Note: the PDK is modified. The flow below ran on ASAP7 with modified .lib files, in which the cells' delays, pin capacitances and power were randomly rescaled. The results are therefore not those of the original ASAP7. The other PDK files (.lef, .gds, wire RC) are unchanged.

### config.mk
export PLATFORM = asap7
export DESIGN_NAME = fsm_rr_arbiter
export DESIGN_NICKNAME = d
export VERILOG_FILES = /design/src/rtl/fsm_rr_arbiter.sv
export SDC_FILE = /design/constraint.sdc
export NUM_CORES = 1
export LEC_CHECK = 0
export BC_NLDM_LIB_FILES = /design/modified/asap7sc7p5t_AO_RVT_FF_nldm_211120.lib /design/modified/asap7sc7p5t_INVBUF_RVT_FF_nldm_220122.lib /design/modified/asap7sc7p5t_OA_RVT_FF_nldm_211120.lib /design/modified/asap7sc7p5t_SIMPLE_RVT_FF_nldm_211120.lib /design/modified/asap7sc7p5t_SEQ_RVT_FF_nldm_220123.lib
export BUFFER_PORTS_ARGS = -buffer_cell BUFx4_ASAP7_75t_R
export CAP_MARGIN = 25
export CORE_AREA = 1 1 7.9 8.1
export CORNER = BC
export CTS_CLUSTER_SIZE = 24
export DETAILED_ROUTE_END_ITERATION = 8
export DIE_AREA = 0 0 8.9 9.1
export HOLD_SLACK_MARGIN = 12.0
export PLACE_DENSITY = 0.59
export SLEW_MARGIN = 20
export SYNTH_ARGS = -nofsm -noshare
export SYNTH_HDL_FRONTEND = slang
export SYNTH_SLANG_ARGS = --single-unit
### constraint.sdc
# times in ps, capacitances in fF
create_clock -name clk -period 319 [get_ports clk]
set_input_delay 31.9 -clock clk [delete_from_list [all_inputs] [get_ports clk]]
set_output_delay 31.9 -clock clk [all_outputs]
set_load 1 [all_outputs]
### src/rtl/fsm_rr_arbiter.sv
// Round-robin arbiter sharing one pattern FSM among N requesters.
// Ports: clk, reset (async high); req/last/din per requester in;
//   gnt (one-hot), owner, busy, shared_data_in, shared_clr out;
//   grants_total (8b, saturating) only when FSM_ARB_STATS_EN is defined.
module fsm_rr_arbiter #(
  parameter int N         = 4,
  parameter int IDX_W     = 2,
  parameter int MAX_BURST = 8,
  parameter int CNT_W     = 8
) (
  input  logic             clk,
  input  logic             reset,
  input  logic [N-1:0]     req,
  input  logic [N-1:0]     last,
  input  logic [N-1:0]     din,
  output logic [N-1:0]     gnt,
  output logic [IDX_W-1:0] owner,
  output logic             busy,
  output logic             shared_data_in,
  output logic             shared_clr
`ifdef FSM_ARB_STATS_EN
  ,
  output logic [7:0]       grants_total
`endif
);

  localparam logic [2:0] S_IDLE  = 3'b000;
  localparam logic [2:0] S_ARB   = 3'b001;
  localparam logic [2:0] S_GRANT = 3'b010;
  localparam logic [2:0] S_FLUSH = 3'b100;

  logic [2:0]       state_q, state_d;
  logic [N-1:0]     gnt_q, gnt_d;
  logic [IDX_W-1:0] owner_q, owner_d;
  logic [IDX_W-1:0] ptr_q, ptr_d;
  logic [CNT_W-1:0] cnt_q, cnt_d;
  logic             sdi_q, sdi_d;
  logic             clr_q, clr_d;
`ifdef FSM_ARB_STATS_EN
  logic [7:0]       tot_q, tot_d;
`endif

  logic [2*N-1:0]   rot;
  logic             found;
  logic [IDX_W-1:0] win;
  logic             burst_end;

  always_comb begin
    state_d = state_q;
    gnt_d   = gnt_q;
    owner_d = owner_q;
    ptr_d   = ptr_q;
    cnt_d   = cnt_q;
    sdi_d   = 1'b0;
    clr_d   = 1'b0;
`ifdef FSM_ARB_STATS_EN
    tot_d   = tot_q;
`endif
    // Rotate so bit 0 is the requester at ptr; first set bit wins.
    rot   = {req, req} >> ptr_q;
    found = 1'b0;
    win   = '0;
    for (int k = 0; k < N; k++) begin
      if (!found && rot[k]) begin
        found = 1'b1;
        win   = IDX_W'((int'(ptr_q) + k) % N);
      end
    end
    burst_end = last[owner_q] | ~req[owner_q]
              | (cnt_q == CNT_W'(MAX_BURST - 1));
    unique case (1'b1)
      (state_q == S_IDLE): begin
        gnt_d = '0;
        if (|req) state_d = S_ARB;
      end
      (state_q == S_ARB): begin
        if (found) begin
          owner_d = win;
          gnt_d   = N'(1) << win;
          cnt_d   = '0;
          state_d = S_GRANT;
`ifdef FSM_ARB_STATS_EN
          if (tot_q != 8'hFF) tot_d = tot_q + 8'd1;
`endif
        end else begin
          gnt_d   = '0;
          state_d = S_IDLE;
        end
      end
      (state_q == S_GRANT): begin
        if (burst_end) begin
          gnt_d   = '0;
          clr_d   = 1'b1;
          ptr_d   = IDX_W'((int'(owner_q) + 1) % N);
          state_d = S_FLUSH;
        end else begin
          sdi_d = din[owner_q];
          cnt_d = cnt_q + CNT_W'(1);
        end
      end
      (state_q == S_FLUSH): begin
        gnt_d   = '0;
        state_d = (|req) ? S_ARB : S_IDLE;
      end
      default: begin
        gnt_d   = '0;
        state_d = S_IDLE;
      end
    endcase
  end

  always_ff @(posedge clk or posedge reset) begin
    if (reset) begin
      state_q <= S_IDLE;
      gnt_q   <= '0;
      owner_q <= '0;
      ptr_q   <= '0;
      cnt_q   <= '0;
      sdi_q   <= 1'b0;
      clr_q   <= 1'b0;
`ifdef FSM_ARB_STATS_EN
      tot_q   <= '0;
`endif
    end else begin
      state_q <= state_d;
      gnt_q   <= gnt_d;
      owner_q <= owner_d;
      ptr_q   <= ptr_d;
      cnt_q   <= cnt_d;
      sdi_q   <= sdi_d;
      clr_q   <= clr_d;
`ifdef FSM_ARB_STATS_EN
      tot_q   <= tot_d;
`endif
    end
  end

  assign gnt            = gnt_q;
  assign owner          = owner_q;
  assign shared_data_in = sdi_q;
  assign shared_clr     = clr_q;
  assign busy           = (state_q == S_ARB) || (state_q == S_GRANT)
                       || (state_q == S_FLUSH);
`ifdef FSM_ARB_STATS_EN
  assign grants_total   = tot_q;
`endif

endmodule

### asap7_excerpts/config.mk
# Some lines of asap7/config.mk
# A value set with ?= is a default, which the design's own settings replace.
export DONT_USE_CELLS          = *x1p*_ASAP7* *xp*_ASAP7*
export DONT_USE_CELLS          += SDF* ICG*
export IO_PLACER_H             ?= M4
export IO_PLACER_V             ?= M5
export MIN_ROUTING_LAYER       ?= M2
export MIN_CLK_ROUTING_LAYER   ?= M4
export MAX_ROUTING_LAYER       ?= M7
### asap7_excerpts/tech.lef
# Some lines of asap7/lef/asap7_tech_1x_201209.lef
LAYER M1
  TYPE ROUTING ;
  DIRECTION VERTICAL ;
  PITCH 0.036 ;
  WIDTH 0.018 ;
END M1
LAYER M2
  TYPE ROUTING ;
  DIRECTION HORIZONTAL ;
  WIDTH 0.018 ;
  PITCH 0.045 0.036 ;
END M2
LAYER M3
  TYPE ROUTING ;
  DIRECTION VERTICAL ;
  PITCH 0.036 ;
  WIDTH 0.018 ;
END M3
LAYER M4
  TYPE ROUTING ;
  DIRECTION HORIZONTAL ;
  PITCH 0.048 ;
  WIDTH 0.024 ;
END M4
LAYER M5
  TYPE ROUTING ;
  DIRECTION VERTICAL ;
  PITCH 0.048 ;
  WIDTH 0.024 ;
END M5
LAYER M6
  TYPE ROUTING ;
  DIRECTION HORIZONTAL ;
  PITCH 0.064 ;
  WIDTH 0.032 ;
END M6
LAYER M7
  TYPE ROUTING ;
  DIRECTION VERTICAL ;
  PITCH 0.064 ;
  WIDTH 0.032 ;
  TYPE ROUTING ;
  DIRECTION VERTICAL ;
END M7
# Some lines of asap7/lef/asap7sc7p5t_28_R_1x_220121a.lef
SITE asap7sc7p5t
  CLASS CORE ;
  SIZE 0.054 BY 0.270 ;
END asap7sc7p5t
### asap7_excerpts/setRC.tcl
# Some lines of asap7/setRC.tcl
# Resistance in kohm and capacitance in fF, per um of wire. Final timing uses extracted values instead.
set_layer_rc -layer M2 -resistance 4.62311E-02 -capacitance 1.84542E-01
set_layer_rc -layer M3 -resistance 3.63251E-02 -capacitance 1.53955E-01
set_layer_rc -layer M4 -resistance 2.03083E-02 -capacitance 1.89434E-01
set_layer_rc -layer M5 -resistance 1.93005E-02 -capacitance 1.71593E-01
set_layer_rc -layer M6 -resistance 1.18619E-02 -capacitance 1.76146E-01
set_layer_rc -layer M7 -resistance 1.25311E-02 -capacitance 1.47030E-01
set_wire_rc -signal -resistance 3.23151E-02 -capacitance 1.73323E-01
set_wire_rc -clock -resistance 5.13971E-02 -capacitance 1.44549E-01
### asap7_excerpts/modified/cells.lib
/* modified .lib (not the original values) */
/* An excerpt, not the whole library; the values are the modified ones that the flow read. Cells:
   for some kinds of gate, the type with the most instances after synthesis of the first run. Some
   cells of the worst setup path after layout of the first run are included. Delay tables are given
   for some arcs of that path, cut to the rows and columns near its slews and loads. Where several
   tables fit an arc's edges, the slowest sets its delay; tables that set no delay on this path are
   left out. The other tables are samples, cut to their first index points. Units and nominal
   conditions, the same in each file, are given once. Everything else is left out. */
/* /design/modified/asap7sc7p5t_AO_RVT_FF_nldm_211120.lib (modified) */
library (asap7sc7p5t_AO_RVT_FF_nldm_211120) {
  delay_model : table_lookup;
  capacitive_load_unit (1,ff);
  leakage_power_unit : "1pW";
  time_unit : "1ps";
  voltage_unit : "1V";
  input_threshold_pct_fall : 50;
  input_threshold_pct_rise : 50;
  nom_voltage : 0.77;
  output_threshold_pct_fall : 50;
  output_threshold_pct_rise : 50;
  slew_lower_threshold_pct_fall : 10;
  slew_lower_threshold_pct_rise : 10;
  slew_upper_threshold_pct_fall : 90;
  slew_upper_threshold_pct_rise : 90;
  lu_table_template (delay_template_7x7_x1) {
    variable_1 : input_net_transition;
    variable_2 : total_output_net_capacitance;
  }
  power_lut_template (power_template_7x7_x1) {
    variable_1 : input_transition_time;
    variable_2 : total_output_net_capacitance;
  }
  cell (AO21x1_ASAP7_75t_R) {
    area : 0.08748;
    leakage_power () {
      value : 138.606;
    }
    pin (Y) {
      direction : output;
      function : "(A1 * A2) + (B)";
      timing () {
        related_pin : "B";
        timing_sense : positive_unate;
        timing_type : combinational;
        when : "(!A1 * A2)";
        cell_rise (delay_template_7x7_x1) {
          index_1 ("10, 20, 40");
          index_2 ("0.72, 1.44, 2.88, 5.76");
          values ( \
            "12.4234, 14.6353, 18.762, 26.7696", \
            "14.651, 16.9087, 21.0765, 29.1085", \
            "17.6346, 19.9022, 24.0609, 32.1257" \
          );
        }
      }
      internal_power () {
        related_pin : "B";
        when : "(!A1 * !A2)";
        rise_power (power_template_7x7_x1) {
          index_1 ("5, 10");
          index_2 ("0.72, 1.44, 2.88");
          values ( \
            "0.129546, 0.13564, 0.140925", \
            "0.123325, 0.12834, 0.133811" \
          );
        }
      }
    }
    pin (A1) {
      direction : input;
      capacitance : 0.77501;
    }
    pin (A2) {
      direction : input;
      capacitance : 0.792716;
    }
    pin (B) {
      direction : input;
      capacitance : 0.793079;
    }
  }
}
/* /design/modified/asap7sc7p5t_INVBUF_RVT_FF_nldm_220122.lib (modified) */
library (asap7sc7p5t_INVBUF_RVT_FF_nldm_211120) {
  lu_table_template (delay_template_7x7_x1) {
    variable_1 : input_net_transition;
    variable_2 : total_output_net_capacitance;
  }
  power_lut_template (power_template_7x7_x1) {
    variable_1 : input_transition_time;
    variable_2 : total_output_net_capacitance;
  }
  cell (BUFx3_ASAP7_75t_R) {
    area : 0.08748;
    pin (Y) {
      direction : output;
      function : "A";
      timing () {
        related_pin : "A";
        timing_sense : positive_unate;
        timing_type : combinational;
        cell_fall (delay_template_7x7_x1) {
          index_1 ("40, 80");
          index_2 ("5.76, 11.52");
          values ( \
            "32.5358, 38.6696", \
            "40.9938, 47.2715" \
          );
        }
      }
    }
    pin (A) {
      direction : input;
      capacitance : 0.735124;
    }
  }
  cell (BUFx6f_ASAP7_75t_R) {
    area : 0.1458;
    leakage_power () {
      value : 375.739;
    }
    pin (Y) {
      direction : output;
      function : "A";
    }
    pin (A) {
      direction : input;
      capacitance : 1.41315;
    }
  }
  cell (INVx1_ASAP7_75t_R) {
    area : 0.04374;
    leakage_power () {
      value : 54.7952;
    }
    pin (Y) {
      direction : output;
      function : "!A";
      timing () {
        related_pin : "A";
        timing_sense : negative_unate;
        timing_type : combinational;
        cell_rise (delay_template_7x7_x1) {
          index_1 ("5, 10, 20");
          index_2 ("0.72, 1.44");
          values ( \
            "6.84692, 9.45037", \
            "8.79538, 11.6673", \
            "11.5528, 15.3676" \
          );
        }
      }
      internal_power () {
        related_pin : "A";
        rise_power (power_template_7x7_x1) {
          index_1 ("5, 10, 20");
          index_2 ("0.72, 1.44, 2.88");
          values ( \
            "0.148308, 0.152744, 0.156383", \
            "0.142795, 0.145465, 0.148167", \
            "0.144721, 0.145764, 0.146634" \
          );
        }
      }
    }
    pin (A) {
      direction : input;
      capacitance : 0.670042;
    }
  }
}
/* /design/modified/asap7sc7p5t_OA_RVT_FF_nldm_211120.lib (modified) */
library (asap7sc7p5t_OA_RVT_FF_nldm_211120) {
  lu_table_template (delay_template_7x7_x1) {
    variable_1 : input_net_transition;
    variable_2 : total_output_net_capacitance;
  }
  cell (OA211x2_ASAP7_75t_R) {
    area : 0.11664;
    leakage_power () {
      value : 182.384;
    }
    pin (Y) {
      direction : output;
      function : "(A1 * B * C) + (A2 * B * C)";
      timing () {
        related_pin : "A1";
        timing_sense : positive_unate;
        timing_type : combinational;
        cell_rise (delay_template_7x7_x1) {
          index_1 ("5, 10, 20");
          index_2 ("1.44, 2.88, 5.76");
          values ( \
            "22.0693, 25.3576, 30.7887", \
            "23.6877, 26.8669, 32.3241", \
            "26.8038, 30.0602, 35.4969" \
          );
        }
      }
    }
    pin (A1) {
      direction : input;
      capacitance : 0.763044;
    }
    pin (A2) {
      direction : input;
      capacitance : 0.804291;
    }
    pin (B) {
      direction : input;
      capacitance : 0.616194;
    }
    pin (C) {
      direction : input;
      capacitance : 0.630638;
    }
  }
}
/* /design/modified/asap7sc7p5t_SIMPLE_RVT_FF_nldm_211120.lib (modified) */
library (asap7sc7p5t_SIMPLE_RVT_FF_nldm_250407) {
  lu_table_template (delay_template_7x7) {
    variable_1 : input_net_transition;
    variable_2 : total_output_net_capacitance;
  }
  cell (AND3x1_ASAP7_75t_R) {
    area : 0.08748;
    cell_leakage_power : 145.73;
    leakage_power () {
      value : 145.73;
    }
    pin (Y) {
      direction : output;
      function : "(A * B * C)";
      timing () {
        related_pin : "C";
        timing_sense : positive_unate;
        timing_type : combinational;
        cell_rise (delay_template_7x7) {
          index_1 ("10, 20, 40");
          index_2 ("2.88, 5.76, 11.52");
          values ( \
            "31.8194, 42.0486, 61.5836", \
            "33.3801, 43.6283, 63.1593", \
            "35.7812, 46.1878, 65.8103" \
          );
        }
      }
    }
    pin (A) {
      direction : input;
      capacitance : 0.659855;
    }
    pin (B) {
      direction : input;
      capacitance : 0.618571;
    }
    pin (C) {
      direction : input;
      capacitance : 0.651871;
    }
  }
  cell (NAND2x1_ASAP7_75t_R) {
    area : 0.08748;
    cell_leakage_power : 146.776;
    leakage_power () {
      value : 146.776;
    }
    pin (Y) {
      direction : output;
      function : "(!A) + (!B)";
      timing () {
        related_pin : "A";
        timing_sense : negative_unate;
        timing_type : combinational;
        cell_rise (delay_template_7x7) {
          index_1 ("40, 80");
          index_2 ("1.44, 2.88, 5.76");
          values ( \
            "25.0529, 31.846, 42.8672", \
            "34.134, 43.0811, 57.4929" \
          );
        }
      }
    }
    pin (A) {
      direction : input;
      capacitance : 1.49978;
    }
    pin (B) {
      direction : input;
      capacitance : 1.50196;
    }
  }
  cell (NOR3x2_ASAP7_75t_R) {
    area : 0.2916;
    cell_leakage_power : 243.403;
    leakage_power () {
      value : 243.403;
    }
    pin (Y) {
      direction : output;
      function : "(!A * !B * !C)";
      timing () {
        related_pin : "A";
        timing_sense : negative_unate;
        timing_type : combinational;
        cell_rise (delay_template_7x7) {
          index_1 ("5, 10, 20");
          index_2 ("1.44, 2.88");
          values ( \
            "9.06763, 11.8095", \
            "10.8812, 13.6356", \
            "13.169, 16.7843" \
          );
        }
      }
    }
    pin (A) {
      direction : input;
      capacitance : 2.75545;
    }
    pin (B) {
      direction : input;
      capacitance : 2.69367;
    }
    pin (C) {
      direction : input;
      capacitance : 2.50029;
    }
  }
  cell (OR2x2_ASAP7_75t_R) {
    area : 0.08748;
    cell_leakage_power : 130.295;
    leakage_power () {
      value : 130.295;
    }
    pin (Y) {
      direction : output;
      function : "(A) + (B)";
    }
    pin (A) {
      direction : input;
      capacitance : 0.574119;
    }
    pin (B) {
      direction : input;
      capacitance : 0.572042;
    }
  }
  cell (OR3x1_ASAP7_75t_R) {
    area : 0.08748;
    pin (Y) {
      direction : output;
      function : "(A) + (B) + (C)";
      timing () {
        related_pin : "A";
        timing_sense : positive_unate;
        timing_type : combinational;
        cell_fall (delay_template_7x7) {
          index_1 ("10, 20, 40");
          index_2 ("0.72, 1.44");
          values ( \
            "21.346, 24.1818", \
            "24.5077, 27.3412", \
            "29.4519, 32.3815" \
          );
        }
      }
    }
    pin (A) {
      direction : input;
      capacitance : 0.653695;
    }
    pin (B) {
      direction : input;
      capacitance : 0.613187;
    }
    pin (C) {
      direction : input;
      capacitance : 0.646268;
    }
  }
  cell (TIEHIx1_ASAP7_75t_R) {
    area : 0.04374;
    cell_leakage_power : 2.20536;
    leakage_power () {
      value : 2.20536;
    }
    pin (H) {
      direction : output;
      function : "1";
    }
  }
  cell (XNOR2x2_ASAP7_75t_R) {
    area : 0.16038;
    cell_leakage_power : 230.004;
    leakage_power () {
      value : 230.004;
    }
    pin (Y) {
      direction : output;
      function : "(A * B) + (!A * !B)";
      timing () {
        related_pin : "A";
        timing_sense : non_unate;
        timing_type : combinational;
        cell_rise (delay_template_7x7) {
          index_1 ("5, 10");
          index_2 ("1.44, 2.88, 5.76");
          values ( \
            "19.9059, 22.0826, 25.9906", \
            "21.0151, 23.197, 27.101" \
          );
        }
      }
    }
    pin (A) {
      direction : input;
      capacitance : 1.27704;
    }
    pin (B) {
      direction : input;
      capacitance : 1.19692;
    }
  }
}
/* /design/modified/asap7sc7p5t_SEQ_RVT_FF_nldm_220123.lib (modified) */
library (asap7sc7p5t_SEQ_RVT_FF_nldm_220123) {
  lu_table_template (delay_template_7x7) {
    variable_1 : input_net_transition;
    variable_2 : total_output_net_capacitance;
  }
  power_lut_template (passive_power_template_7x1) {
    variable_1 : input_transition_time;
  }
  cell (DFFASRHQNx1_ASAP7_75t_R) {
    area : 0.37908;
    leakage_power () {
      value : 282.193;
    }
    pin (QN) {
      direction : output;
      function : "IQN";
      timing () {
        related_pin : "CLK";
        timing_sense : non_unate;
        timing_type : rising_edge;
        cell_fall (delay_template_7x7) {
          index_1 ("20, 40");
          index_2 ("2.88, 5.76, 11.52, 23.04");
          values ( \
            "45.9892, 54.657, 68.6363, 93.5694", \
            "49.713, 58.3879, 72.3757, 97.3395" \
          );
        }
      }
    }
    pin (CLK) {
      direction : input;
      capacitance : 0.52831;
      internal_power () {
        when : "(!D * !RESETN * !SETN * !QN)";
        rise_power (passive_power_template_7x1) {
          index_1 ("5, 10");
          values ( \
            "0.45492, 0.448338" \
          );
        }
      }
    }
    pin (D) {
      direction : input;
      capacitance : 0.6546;
    }
    pin (RESETN) {
      direction : input;
      capacitance : 0.843054;
    }
    pin (SETN) {
      direction : input;
      capacitance : 1.22268;
    }
    ff (IQN,IQNN) {
      clear : "!SETN";
      clocked_on : "CLK";
      next_state : "!D";
      preset : "!RESETN";
    }
  }
}
Results with the modified .lib:
==> The excerpt's cells in the synthesized netlist of the first run <==
{ "synth_cell_usage": {"columns": ["cell_type", "count", "total_area_um2"], "rows": [
  ["INVx1", 27, 1.181],
  ["DFFASRHQNx1", 21, 7.961],
  ["AO21x1", 13, 1.137],
  ["NAND2x1", 11, 0.962],
  ["AND3x1", 7, 0.612],
  ["OA211x2", 5, 0.583],
  ["BUFx6f", 3, 0.437],
  ["OR2x2", 3, 0.262],
  ["OR3x1", 3, 0.262],
  ["NOR3x2", 2, 0.583],
  ["XNOR2x2", 1, 0.160],
  ["BUFx3", 1, 0.087],
  ["TIEHIx1", 1, 0.044],
  ["other types (16)", 35, 4.184],
  ["total", 133, 18.458]
]} }

==> Cell delays on the worst setup path of the routed design of the first run <==
Extracted parasitics: loads include the wires, and delays are computed at the effective capacitance, not at the whole load.
{ "layout_path_start": {"path_kind": "register to register", "launch_clock_arrival_ps": 45.9} }
{ "layout_path_arcs": {"columns": ["cell_type", "pins", "edges", "wire_delay_in_ps", "in_slew_ps", "load_cap_fF", "cell_delay_ps", "t_out_ps"], "rows": [
  ["DFFASRHQNx1", "CLK to QN", "rise to fall", 0.0, 37.2, 8.59, 64.5, 110.4],
  ["NAND2x1", "A to Y", "fall to rise", 0.3, 50.6, 1.76, 29.1, 139.9],
  ["AO21x1", "B to Y", "rise to rise", 0.1, 31.7, 1.49, 18.8, 158.7],
  ["AND3x1", "C to Y", "rise to rise", 0.1, 12.9, 3.85, 35.7, 194.5],
  ["NAND2x1", "B to Y", "rise to fall", 0.2, 36.2, 8.06, 36.8, 231.5],
  ["BUFx3", "A to Y", "fall to fall", 1.7, 57.7, 8.62, 39.0, 272.1],
  ["OR3x1", "A to Y", "fall to fall", 0.8, 24.7, 0.69, 25.5, 298.5],
  ["INVx1", "A to Y", "fall to rise", 0.0, 9.4, 0.80, 8.9, 307.4]
]} }
{ "layout_capture": {"arrival_time_ps": 307.5, "required_time_ps": 355.9, "path_slack_ps": 48.4} }

Results with the modified .lib:
==> flow_summary.rst, run 1 <==
.. list-table::
   :header-rows: 1

   * - Metric
     - Value
   * - Total power per unit cell area
     - 25,560 nW/µm²
   * - Number of nets at the end of the flow
     - 190
   * - Maximum clock frequency
     - approximately 3700 MHz
   * - Number of pins with negative max-slew slack in the final report
     - 0
   * - Leakage
     - 17.66 nW
   * - Via count
     - 1,287
   * - Synthesized-area fraction occupied by ao, oa, aoi and oai cells
     - 0.2243
   * - Routability cong.
     - 0.5033
   * - Count of final hold-check violations
     - 0
   * - Total number of clock tree sinks
     - 21
   * - Post-CTS sizing
     - 0
   * - Number of setup violations in the final report
     - 0
   * - Global-route total usage across every layer
     - 0.05539
   * - Remaining Overflow, GRT
     - 0
   * - Initial standard-cell utilization of the core
     - 0.3834
   * - Path class of the lowest-slack min-delay path
     - input port to flip-flop
   * - Number of buffers on the longest clock path
     - 2
   * - Horizontal extent of the die
     - 8.900 µm
   * - Simple-Gate Fraction of Synth Area
     - 0.2212
   * - Insertion delay to the later sink of the worst-skew pair
     - 46 ps
   * - Part of the cycle the worst path needs
     - 0.8483
   * - Largest net degree at the start of global routing
     - 22
   * - Number of instances in the synthesized netlist
     - 133
   * - Worst Hold End
     - gnt[0]
   * - Height of the die
     - 9.100 µm
   * - Most common library cells after synthesis
     - 27 x INVx1_ASAP7_75t_R, 21 x DFFASRHQNx1_ASAP7_75t_R, 13 x AO21x1_ASAP7_75t_R
   * - Type of destination of the critical path
     - flip-flop
   * - First-pass GRT wire length
     - 556 µm
   * - Root cell of the clock tree
     - BUFx2_ASAP7_75t_R
   * - ANT nets after route
     - 0
   * - Hold-critical path depth
     - 4
   * - Combinational family with the most area after synthesis
     - compound AO/OA/AOI/OAI gates
   * - Cell taking the most area after synthesis
     - DFFASRHQNx1_ASAP7_75t_R
   * - Clock-pin slew on the worst setup and hold paths
     - 37 ps
   * - DRC violation count after routing
     - 0
   * - Post-route minimum period
     - 270.6 ps
   * - Kind of critical path
     - flip-flop to flip-flop
   * - Synthesis-to-finish area growth
     - 24.57%
   * - Synthesized-area fraction occupied by adder cells
     - 0
   * - Total wirelength of the detailed-routed design
     - 328 µm
   * - Std-Cell Core Area
     - 48.14 µm²
   * - Share of Yosys cell area claimed by the top area cell type
     - 0.4313
   * - M4 wire len
     - 21 µm
   * - Start of the worst register-to-register path
     - owner[0]
   * - Boundary pin count
     - 23
   * - Hold_ws
     - 33.06 ps
   * - Via count of the first global-routing pass
     - 1,234
   * - Total standard cell area after synthesis
     - ~18 µm²
   * - Starting DRC count in detailed routing
     - 17
   * - Cell row count
     - 26
   * - Number of setup buffers added after CTS
     - 0
   * - Post-DP HPWL
     - 261.7 µm
   * - Post-detailed-route wirelength per cell
     - 1.445 µm
   * - R2R cell count
     - 7
   * - Count of filler cells inserted in the layout
     - around 280
   * - Wire length on M2
     - 127 µm
   * - Main flop type after synthesis
     - DFFASRHQNx1_ASAP7_75t_R
   * - VDD IR-drop max
     - between 0.004 and 0.005 V
   * - Number of hold buffers added after CTS
     - 0
   * - Seq/Total Area, Yosys
     - 0.4313
   * - Result of the run
     - complete, no violations
   * - Proportion of layout cells with a drive suffix above 1
     - 0.2800
   * - Die area
     - 80.99 µm²
   * - Max capacitance violation total
     - 0
   * - Hold wc startpoint
     - req[3]
   * - Routed via count divided by cell count
     - 5.670
   * - Post-synthesis register bit count
     - 21
   * - Avg Inst Size Synth
     - 0.1388 µm²
   * - I/O Buffers
     - 22
   * - Synth warn
     - 1
   * - Critical Path RT
     - 356 ps
   * - Most common cell in the netlist
     - INVx1_ASAP7_75t_R
   * - Arrival time of data at the critical path endpoint
     - 307 ps
   * - Flop-to-flop setup slack
     - about 48 ps
   * - Transition time of the tightest slew-check pin
     - 178.4 ps
   * - XOR/XNOR Fraction of Synth Area
     - 0.01738
   * - Worst r2r dst
     - shared_data_in
   * - Kind of start point of the critical path
     - flip-flop
   * - Number of library cell types mapped by synthesis
     - 29
   * - DR pass1 iterations
     - 3
   * - Fraction of registers with async set/reset
     - 1.000
   * - CTS tree
     - done
   * - Post-Layout Cell Count
     - ~230
   * - M3 routed WL
     - roughly 160 µm
   * - Total negative slack for setup checks
     - 0 ps
   * - Antenna diode instance count
     - 0
   * - Max_slew headroom
     - 0.4424
   * - Setup skew after layout
     - about 4.7 ps
   * - RSZ-0062 raised after global routing
     - false
   * - Number of buffers created by CTS
     - 3
   * - Final core occ
     - 0.4776
   * - Peak fanout along the critical path
     - 8
   * - Cells taking the most area after synthesis
     - DFFASRHQNx1_ASAP7_75t_R 43%, INVx1_ASAP7_75t_R 6.4%, AO21x1_ASAP7_75t_R 6.2%
   * - H-tree Lvls
     - 1
   * - Number of placed cells counting well taps
     - 223
-- logic make-up after synthesis --
| logic type | Yosys count |
|---|---|
| buf+inv | 33 |
| xor+xnor | 2 |
| simple gates | 40 |
| compound gates | 36 |
| other cells | 1 |
| flops | 21 |
-- layout make-up --
class	count	area (µm²)	area share
multi-input combinational	78	8.544	0.3716
sequential	21	7.961	0.3462
clock buffer	4	0.4520	0.01966
inverter	28	1.268	0.05517
timing repair buffer	23	2.333	0.1015
tap	52	1.516	0.06595
tie	21	0.9185	0.03995
-- cells in the final DEF, fill, tap and decap left out, types with 3 or more instances in the layout --
cell type                 n
TIEHIx1_ASAP7_75t_R      21
AND2x2_ASAP7_75t_R        5
OAI22x1_ASAP7_75t_R       4
INVx1_ASAP7_75t_R        27
AND4x1_ASAP7_75t_R        3
NAND2x1_ASAP7_75t_R      11
OAI21x1_ASAP7_75t_R       5
DFFASRHQNx1_ASAP7_75t_R  21
OR3x1_ASAP7_75t_R         3
OR2x2_ASAP7_75t_R         3
BUFx2_ASAP7_75t_R         3
OA211x2_ASAP7_75t_R       5
AO21x1_ASAP7_75t_R       13
AOI21x1_ASAP7_75t_R       4
AND3x1_ASAP7_75t_R        7
BUFx4_ASAP7_75t_R        22
-- state kept, by name, summed over array words and instances, names as in the netlist --
register        cells
gnt                 4
state_q             3
shared_data_in      1
cnt_q               8
ptr_q               2
owner               2
shared_clr          1
-- routing by layer --
| layer | share of wire | GRT usage | vias up |
|---|---|---|---|
| M1 | - | - | 500 |
| M2 | 0.39 | 0.1220 | 702 |
| M3 | 0.49 | 0.1098 | 67 |
| M4 | 0.064 | 0.01233 | 18 |
| M5 | 0.046 | 0.02658 | 0 |
| M6 | 0 | 0 | 0 |
| M7 | 0 | 0 | - |
-- metrics by stage --
step           power, mW  worst slack [ps]  instance area, µm²
6_report          0.5876             48.38               22.99
3_5_place_dp      0.5002             54.42               22.54
5_1_grt           0.6062             42.94               22.99
3_3_place_gp      0.4994             57.26               22.54
4_1_cts           0.5893             50.74               22.99
2_1_floorplan     0.4568             77.58               19.33
-- worst max path at each step --
stage,end,startpoint
floorplan,cnt_q[5],cnt_q[2]
global route,shared_data_in,owner[0]
global placement,cnt_q[5],cnt_q[0]
detailed placement,shared_data_in,owner[1]
finish,shared_data_in,owner[0]
CTS,shared_data_in,owner[1]
-- critical path, stage by stage, from the launching register on --
cell                     delay (ps)
DFFASRHQNx1_ASAP7_75t_R          65
NAND2x1_ASAP7_75t_R              29
AO21x1_ASAP7_75t_R               19
AND3x1_ASAP7_75t_R               36
NAND2x1_ASAP7_75t_R              37
BUFx3_ASAP7_75t_R                39
OR3x1_ASAP7_75t_R                26
INVx1_ASAP7_75t_R                 9
-- report_power, final --
part | internal [mW] | switching, mW | leakage (nW)
clock | 0.0576 | 0.0336 | 0.517
combinational | 0.160 | 0.134 | 13.9
sequential | 0.158 | 0.0448 | 3.29
Note: power is estimated with default switching activity, not from simulation.
==> run 2: changes to the inputs <==
--- a/config.mk
+++ b/config.mk
@@ -5,14 +5,15 @@
 export SDC_FILE = /design/constraint.sdc
 export NUM_CORES = 1
 export LEC_CHECK = 0
+export ABC_AREA = 1
 export BC_NLDM_LIB_FILES = /design/modified/asap7sc7p5t_AO_RVT_FF_nldm_211120.lib /design/modified/asap7sc7p5t_INVBUF_RVT_FF_nldm_220122.lib /design/modified/asap7sc7p5t_OA_RVT_FF_nldm_211120.lib /design/modified/asap7sc7p5t_SIMPLE_RVT_FF_nldm_211120.lib /design/modified/asap7sc7p5t_SEQ_RVT_FF_nldm_220123.lib
 export BUFFER_PORTS_ARGS = -buffer_cell BUFx4_ASAP7_75t_R
 export CAP_MARGIN = 25
-export CORE_AREA = 1 1 7.9 8.1
+export CORE_AREA = 1 1 8.8 9
 export CORNER = BC
 export CTS_CLUSTER_SIZE = 24
 export DETAILED_ROUTE_END_ITERATION = 8
-export DIE_AREA = 0 0 8.9 9.1
+export DIE_AREA = 0 0 9.8 10
 export HOLD_SLACK_MARGIN = 12.0
 export PLACE_DENSITY = 0.59
 export SLEW_MARGIN = 20
==> constraint.sdc (replaced) <==
# times in ps, capacitances in fF
create_clock -name clk -period 240 [get_ports clk]
set_input_delay 24 -clock clk [delete_from_list [all_inputs] [get_ports clk]]
set_output_delay 24 -clock clk [all_outputs]
set_load 1 [all_outputs]
Results with the modified .lib:
==> run 2 against run 1 <==
  * Maximum frequency is 5.3% higher
  * The run now ends with setup timing unresolved
  * Critical path type unchanged
  * Routed wire length grew 38%
  * Non-clock buffer count rose by 38
  * Clock skew fell by 0.41 ps
  * First-iteration DRC count down 29%
  * Global-route usage up 0.47 points
  * Critical path depth up 3
  * Die area is 21% higher
  * Sequential share of layout area decreased by 10 points
  * Largest power group unchanged
  * Final cell count grew 42%
  * Sequential power is 28% higher
==> flow_summary.rst, run 2 <==
.. list-table::
   :header-rows: 1

   * - Metric
     - Value
   * - Std-Cell Core Area
     - just over 60 µm²
   * - Violated checks
     - setup timing
   * - CTS tree
     - done
   * - Switching power summed over all nets
     - 0.5185 mW
   * - Routed via count divided by cell count
     - 5.437
   * - Root cell of the clock tree
     - BUFx2_ASAP7_75t_R
   * - Count of filler cells inserted in the layout
     - 364
   * - Cells taking the most area after synthesis
     - DFFASRHQNx1_ASAP7_75t_R 34%, NOR2x1_ASAP7_75t_R 8.6%, AOI21x1_ASAP7_75t_R 8.0%
   * - Global-route total usage across every layer
     - 0.06005
   * - Largest net degree at the start of global routing
     - 22
   * - Launching element of the worst setup path
     - ptr_q[0]
   * - Setup skew after layout
     - 4.323 ps
   * - Most common cell in the netlist
     - INVx1_ASAP7_75t_R
   * - Kind of start point of the critical path
     - flip-flop
   * - DR pass1 iterations
     - 2
   * - Post-DP HPWL
     - 381.1 µm
   * - Post-route minimum period
     - between 200 and 300 ps
   * - Routability cong.
     - 0.5322
   * - Avg Inst Size Synth
     - 0.1272 µm²
   * - Die area
     - about 98 µm²
   * - First-pass GRT wire length
     - 758 µm
   * - Worst r2r dst
     - cnt_q[2]
   * - Synth warn
     - 1
   * - Total power per unit cell area
     - 40,330 nW/µm²
   * - Transition time of the tightest slew-check pin
     - 183.5 ps
   * - Maximum clock frequency
     - 3891 MHz
   * - Number of hold buffers added after CTS
     - 0
   * - Path class of the lowest-slack min-delay path
     - input port to flip-flop
   * - Leakage
     - ~31 nW
   * - Combinational Power Share
     - 0.740
   * - M3 routed WL
     - 225 µm
   * - Remaining Overflow, GRT
     - 0
   * - Total negative slack for setup checks
     - -151.7 ps
   * - I/O Buffers
     - 22
   * - Number of nets at the end of the flow
     - 280
   * - Most common cell after layout, fill and taps aside
     - BUFx3_ASAP7_75t_R
   * - Number of placed cells counting well taps
     - 315
   * - Flip-flop count of the largest register after layout
     - 8
   * - Largest reg by FF count
     - cnt_q
   * - Number of setup violations in the final report
     - 13
   * - Cell row count
     - 29
   * - H-tree Lvls
     - 1
   * - DRC violation count after routing
     - 0
   * - Via count
     - 1,756
   * - Number of buffers created by CTS
     - 3
   * - Insertion delay to the later sink of the worst-skew pair
     - 45 ps
   * - Max capacitance violation total
     - 0
   * - Initial standard-cell utilization of the core
     - 0.3870
   * - Topmost layer with routed signal wires
     - M5
   * - Fraction of registers with async set/reset
     - 1.000
   * - Post-detailed-route wirelength per cell
     - 1.396 µm
   * - Share of Yosys cell area claimed by the top area cell type
     - 0.3402
   * - Clock-pin slew on the worst setup and hold paths
     - 35 ps
   * - Cell taking the most area after synthesis
     - DFFASRHQNx1_ASAP7_75t_R
   * - Type of destination of the critical path
     - flip-flop
   * - M4 wire len
     - 26 µm
   * - R2R cell count
     - 10
   * - Via count of the first global-routing pass
     - 1,715
   * - Main flop type after synthesis
     - DFFASRHQNx1_ASAP7_75t_R
   * - Flop-to-flop setup slack
     - -17 ps
   * - Height of the die
     - ~10 µm
   * - Kind of critical path
     - flip-flop to flip-flop
   * - Number of buffers on the longest clock path
     - 2
   * - Multi-input gate area in the final layout
     - 13.85 µm²
   * - Arrival time of data at the critical path endpoint
     - 290 ps
   * - RSZ-0062 raised after global routing
     - true
   * - Result of the run
     - finished with violations
   * - Fraction of power consumed by the clock network
     - 0.061
   * - Total standard cell area after synthesis
     - 23.40 µm²
   * - Count of final hold-check violations
     - 0
   * - Critical Path End
     - cnt_q[2]
   * - Critical Path RT
     - 273 ps
   * - Synthesis-to-finish area growth
     - 38.19%
   * - Wire length on M2
     - between 150 and 200 µm
   * - Internal portion of total power
     - about 0.8 mW
   * - Antenna diode instance count
     - 0
   * - Peak fanout along the critical path
     - 5
   * - Starting DRC count in detailed routing
     - 12
   * - Switching power as a share of total power
     - 0.3975
   * - Total number of clock tree sinks
     - 21
   * - Number of instances in the synthesized netlist
     - ~180
   * - ANT nets after route
     - 0
   * - Most common library cells after synthesis
     - 26 x INVx1_ASAP7_75t_R, 23 x NOR2x1_ASAP7_75t_R, 21 x DFFASRHQNx1_ASAP7_75t_R
   * - Reg power frac
     - 0.199
   * - Seq/Total Area, Yosys
     - 0.3402
   * - Boundary pin count
     - 23
   * - Start of the worst register-to-register path
     - ptr_q[0]
   * - Max_slew headroom
     - 0.4265
   * - Worst Slack Setup Final
     - -17.00 ps
   * - Post-synthesis register bit count
     - 21
   * - Horizontal extent of the die
     - just under 10 µm
   * - Number of pins with negative max-slew slack in the final report
     - 0
   * - Sequential cell area in the final layout
     - 7.961 µm²
   * - Part of the cycle the worst path needs
     - 1.071
   * - VDD IR-drop max
     - between 0.008 and 0.009 V
   * - Proportion of layout cells with a drive suffix above 1
     - 0.4226
   * - Number of library cell types mapped by synthesis
     - 31
   * - Leading cell types in the layout, fill and taps excluded
     - 35 x BUFx3_ASAP7_75t_R, 24 x INVx1_ASAP7_75t_R, 22 x BUFx4_ASAP7_75t_R
   * - Post-Layout Cell Count
     - 323
   * - Total wirelength of the detailed-routed design
     - about 450 µm
[run 2: critical path, cell delays in order, from the launching register on]
cell and delay, ps:
DFFASRHQNx1_ASAP7_75t_R 55, BUFx6f_ASAP7_75t_R 28, NOR2x2_ASAP7_75t_R 13, INVx2_ASAP7_75t_R 11, AOI22x1_ASAP7_75t_R 22, NAND2x1_ASAP7_75t_R 16, AND2x4_ASAP7_75t_R 26, NOR2x2_ASAP7_75t_R 18
NOR2x2_ASAP7_75t_R 22, INVx4_ASAP7_75t_R 13, AO21x2_ASAP7_75t_R 17
[run 2: kinds of logic (layout without fill, tap and decap cells)]
group	Yosys count	in the layout	synth area share
other	1	21	0.001869
and+or+nand+nor	73	73	0.3003
AOI/OAI and AO/OA	46	46	0.2268
DFF	21	21	0.3402
xor gates and xnor gates	5	5	0.03427
buffers and inverters	38	99	0.09657
[run 2: power by group through the flow]
stage	logic, mW	clock network, mW	registers [mW]
detailed placement	0.932	0	0.264
finish	0.965	0.0799	0.259
floorplan	0.611	0	0.273
global route	1.00	0.0854	0.262
CTS	0.963	0.0821	0.260
global placement	0.931	0	0.265
[run 2: final cells by class]
type                       instances  area share
clock buffer                       4    0.009017
tie                               21     0.02840
inverter                          34     0.05591
multi-input combinational        124      0.4283
sequential                        21      0.2462
tap                               58     0.05230
timing repair buffer              61      0.1799
[run 2: layer usage]
metal,up-vias,track usage
M7,-,0
M6,0,0
M5,0,0.02100
M4,18,0.01191
M3,62,0.1244
M2,942,0.1330
M1,734,-
[run 2: stage by stage]
step | total power [mW] | util | cell area [µm²] | hold WS (ps) | worst slack [ps]
detailed placement | 1.196 | 0.5213 | 31.52 | 50.04 | -13.53
global placement | 1.195 | 0.5213 | 31.52 | 50.71 | -10.06
CTS | 1.305 | 0.5324 | 32.19 | 17.72 | -16.69
global route | 1.348 | 0.5348 | 32.34 | 17.90 | -27.46
floorplan | 0.8838 | - | 24.90 | 47.29 | -15.84
finish | 1.304 | 0.5348 | 32.34 | 18.26 | -17.00
[run 2: worst min path at each step]
| stage | from | end | slack, ps | cells after the start |
|---|---|---|---|---|
| after detailed placement | state_q[0] | state_q[0] | 50 | 1 |
| after global routing | din[3] | shared_data_in | 18 | 4 |
| final | din[3] | shared_data_in | 18 | 4 |
| after global placement | state_q[0] | state_q[0] | 51 | 1 |
| after floorplan | state_q[0] | state_q[0] | 47 | 1 |
| after CTS | din[3] | shared_data_in | 18 | 4 |
[run 2: what timing repair did]
action                     4_1_cts  5_1_grt
pin swaps                        7        4
setup buffers                    2        1
setup endpoints to repair       14       16
gates cloned                     1        0
resized for setup                3        1
==> run 3: changes to the inputs <==
--- a/config.mk
+++ b/config.mk
@@ -15,7 +15,7 @@
 export DETAILED_ROUTE_END_ITERATION = 8
 export DIE_AREA = 0 0 9.8 10
 export HOLD_SLACK_MARGIN = 12.0
-export PLACE_DENSITY = 0.59
+export PLACE_DENSITY = 0.71
 export SLEW_MARGIN = 20
 export SYNTH_ARGS = -nofsm -noshare
 export SYNTH_HDL_FRONTEND = slang
==> constraint.sdc (replaced) <==
# times in ps, capacitances in fF
create_clock -name clk -period 240 [get_ports clk]
set_input_delay 36 -clock clk [delete_from_list [all_inputs] [get_ports clk]]
set_output_delay 36 -clock clk [all_outputs]
set_load 1 [all_outputs]
Results with the modified .lib:
==> run 3 against run 2 <==
  * The run still ends with setup timing unresolved
  * Critical endpoint is now cnt_q[0]
  * Utilization is 1.1 points higher
  * Combinational power up 0.5%
  * Final area is 2.1% higher
  * Via count grew 2.6%
  * Worst setup slack got worse by 0.41 ps
  * First-iteration DRC count up 140%
  * Global-route usage grew 0.17 points
  * Clock-buffer cell count stayed put
  * Sequential cell count did not move
  * Maximum frequency decreased by 0.16%
  * Register-to-register slack about the same
  * Routed wire length fell by 0.22%
==> flow_summary.rst, run 3 (synthesis results as in run 2) <==
.. list-table::
   :header-rows: 1

   * - Metric
     - Value
   * - Result of the run
     - finished with violations
   * - Violated checks
     - setup timing
   * - Largest reg by FF count
     - cnt_q
   * - Start of the worst register-to-register path
     - ptr_q[0]
   * - Transition time of the tightest slew-check pin
     - 64.35 ps
   * - Number of nets at the end of the flow
     - 289
   * - Critical Path End
     - cnt_q[0]
   * - Number of placed cells counting well taps
     - between 300 and 400
   * - R2R cell count
     - 10
   * - Most frequent cell on the critical path
     - NOR2x2_ASAP7_75t_R
   * - ANT nets after route
     - 0
   * - Arrival time of data at the critical path endpoint
     - around 290 ps
   * - CTS tree
     - done
   * - Largest net degree at the start of global routing
     - 22
   * - H-tree Lvls
     - 1
   * - First-pass GRT wire length
     - 779 µm
   * - Leading cell types in the layout, fill and taps excluded
     - 45 x BUFx3_ASAP7_75t_R, 24 x INVx1_ASAP7_75t_R, 22 x BUFx4_ASAP7_75t_R
   * - Horizontal extent of the die
     - 9.800 µm
   * - Peak fanout along the critical path
     - 5
   * - Boundary pin count
     - 23
   * - Insertion delay to the later sink of the worst-skew pair
     - 46 ps
   * - Part of the cycle the worst path needs
     - 1.073
   * - VDD IR-drop max
     - 0.007196 V
   * - Post-route minimum period
     - 257.4 ps
   * - I/O Buffers
     - 22
   * - Antenna diode instance count
     - 0
   * - Worst r2r dst
     - cnt_q[0]
   * - Post-detailed-route wirelength per cell
     - 1.355 µm
   * - RSZ-0062 raised after global routing
     - true
   * - Initial standard-cell utilization of the core
     - 0.3870
   * - Starting DRC count in detailed routing
     - 29
   * - Max capacitance violation total
     - 0
   * - Count of final hold-check violations
     - 0
   * - Synthesis-to-finish area growth
     - 41.12%
   * - Buf/Inv on CP
     - 3
   * - Maximum clock frequency
     - between 3000 and 4000 MHz
   * - Height of the die
     - 10 µm
   * - Kind of critical path
     - flip-flop to flip-flop
   * - Std-Cell Core Area
     - 60.46 µm²
   * - Leakage
     - around 32 nW
   * - Routed via count divided by cell count
     - 5.425
   * - Count of filler cells inserted in the layout
     - ~320
   * - Total number of clock tree sinks
     - 21
   * - Die area
     - 98.00 µm²
   * - Proportion of layout cells with a drive suffix above 1
     - 0.4380
   * - Setup skew after layout
     - 4.681 ps
   * - Slowest-stage cell, CP
     - DFFASRHQNx1_ASAP7_75t_R
   * - Total wirelength of the detailed-routed design
     - 450 µm
   * - Most common cell after layout, fill and taps aside
     - BUFx3_ASAP7_75t_R
   * - Number of setup violations in the final report
     - 15
   * - Remaining Overflow, GRT
     - 0
   * - DR pass1 iterations
     - 2
   * - Total stage count of the critical path
     - 10
   * - Total power per unit cell area
     - 39,660 nW/µm²
   * - Total negative slack for setup checks
     - -211.9 ps
   * - Path class of the lowest-slack min-delay path
     - input port to asynchronous set/reset pin
   * - Flip-flop count of the largest register after layout
     - 8
   * - Worst Slack Setup Final
     - -17.41 ps
   * - Number of pins with negative max-slew slack in the final report
     - 0
   * - Largest stage delay on the critical path
     - 57 ps
   * - Multi-input gate area in the final layout
     - ~14 µm²
   * - Ordered cell list for the critical path
     - BUFx6f -> NOR2x2 -> INVx2 -> AOI22x1 -> NAND2x1 -> AND2x4 -> NOR2x2 -> NOR2x2 -> BUFx3 -> AOI21x1
   * - Via count
     - 1,801
   * - Flop-to-flop setup slack
     - -17 ps
   * - DRC violation count after routing
     - 0
   * - Root cell of the clock tree
     - BUFx2_ASAP7_75t_R
   * - Cell type group with the largest total delay on the critical path
     - simple AND/OR/NAND/NOR gates
   * - Cell row count
     - 29
   * - Critical Path RT
     - 276 ps
   * - Via count of the first global-routing pass
     - 1,824
   * - Routability cong.
     - ~0.53
   * - Launching element of the worst setup path
     - ptr_q[0]
   * - Global-route total usage across every layer
     - 0.06171
   * - Max_slew headroom
     - 0.7989
   * - Type of destination of the critical path
     - flip-flop
   * - Number of buffers on the longest clock path
     - 2
   * - Number of buffers created by CTS
     - 3
   * - Kind of start point of the critical path
     - flip-flop
   * - Post-Layout Cell Count
     - 332
   * - Power consumption
     - between 1 and 1.5 mW
   * - Clock-pin slew on the worst setup and hold paths
     - 36 ps
   * - Sequential cell area in the final layout
     - about 8.0 µm²
   * - Post-DP HPWL
     - 370.4 µm
-- run 3: per-stage QoR --
step | instance area [µm²] | hold slack, ps | worst slack, ps | utilization
after floorplan | 24.90 | 47.29 | -15.84 | -
after global placement | 31.38 | 50.33 | -11.66 | 0.5189
after detailed placement | 31.38 | 49.52 | -16.72 | 0.5189
after CTS | 32.69 | 26.58 | -15.20 | 0.5406
after global routing | 33.02 | 27.86 | -23.51 | 0.5462
final | 33.02 | 25.46 | -17.41 | 0.5462
-- run 3: report_power, final --
part / leakage (nW) / switching [mW] / internal (mW)
logic: 28.9 / 0.436 / 0.533
clock network: 0.250 / 0.0433 / 0.0375
registers: 3.28 / 0.0353 / 0.224
total: 32.5 / 0.515 / 0.795
-- run 3: what timing repair did --
item	4_1_cts	5_1_grt
setup buffers	10	3
hold endpoints to repair	0	0
gates cloned	1	0
endpoints found under the setup margin	15	16
pin swaps	8	3
hold buffers	0	0
resized for setup	2	2
-- run 3: how the worst min path moves through the flow --
stage | from | endpoint | slack (ps) | cells past startpoint
after floorplan | state_q[0] | state_q[0] | 47 | 1
after global placement | state_q[0] | state_q[0] | 50 | 1
after detailed placement | state_q[0] | state_q[0] | 50 | 1
after CTS | reset | ptr_q[0] | 27 | 3
after global routing | reset | ptr_q[0] | 28 | 3
final | reset | state_q[2] | 25 | 3
-- run 3: metal layers --
metal / wire (µm) / GRT usage / share of wire / vias up
M1: - / - / - / 752
M2: 161 / 0.1218 / 0.36 / 960
M3: 252 / 0.1438 / 0.56 / 68
M4: 18 / 0.009860 / 0.040 / 21
M5: 17 / 0.02012 / 0.038 / 0
M6: 0 / 0 / 0 / 0
M7: 0 / 0 / 0 / -
-- run 3: worst reg2reg max path, stage by stage, from the launching register on --
cell	delay, ps
DFFASRHQNx1_ASAP7_75t_R	57
BUFx6f_ASAP7_75t_R	30
NOR2x2_ASAP7_75t_R	13
INVx2_ASAP7_75t_R	12
AOI22x1_ASAP7_75t_R	23
NAND2x1_ASAP7_75t_R	17
AND2x4_ASAP7_75t_R	27
NOR2x2_ASAP7_75t_R	17
NOR2x2_ASAP7_75t_R	20
BUFx3_ASAP7_75t_R	24
AOI21x1_ASAP7_75t_R	10
-- run 3: final cells by class --
cell class,instances,area share
Multi-Input combinational cell,124,0.4163
Sequential cell,21,0.2411
Timing Repair Buffer,70,0.2004
Inverter,34,0.05430
Tap cell,58,0.05121
Tie cell,21,0.02781
Clock buffer,4,0.008830
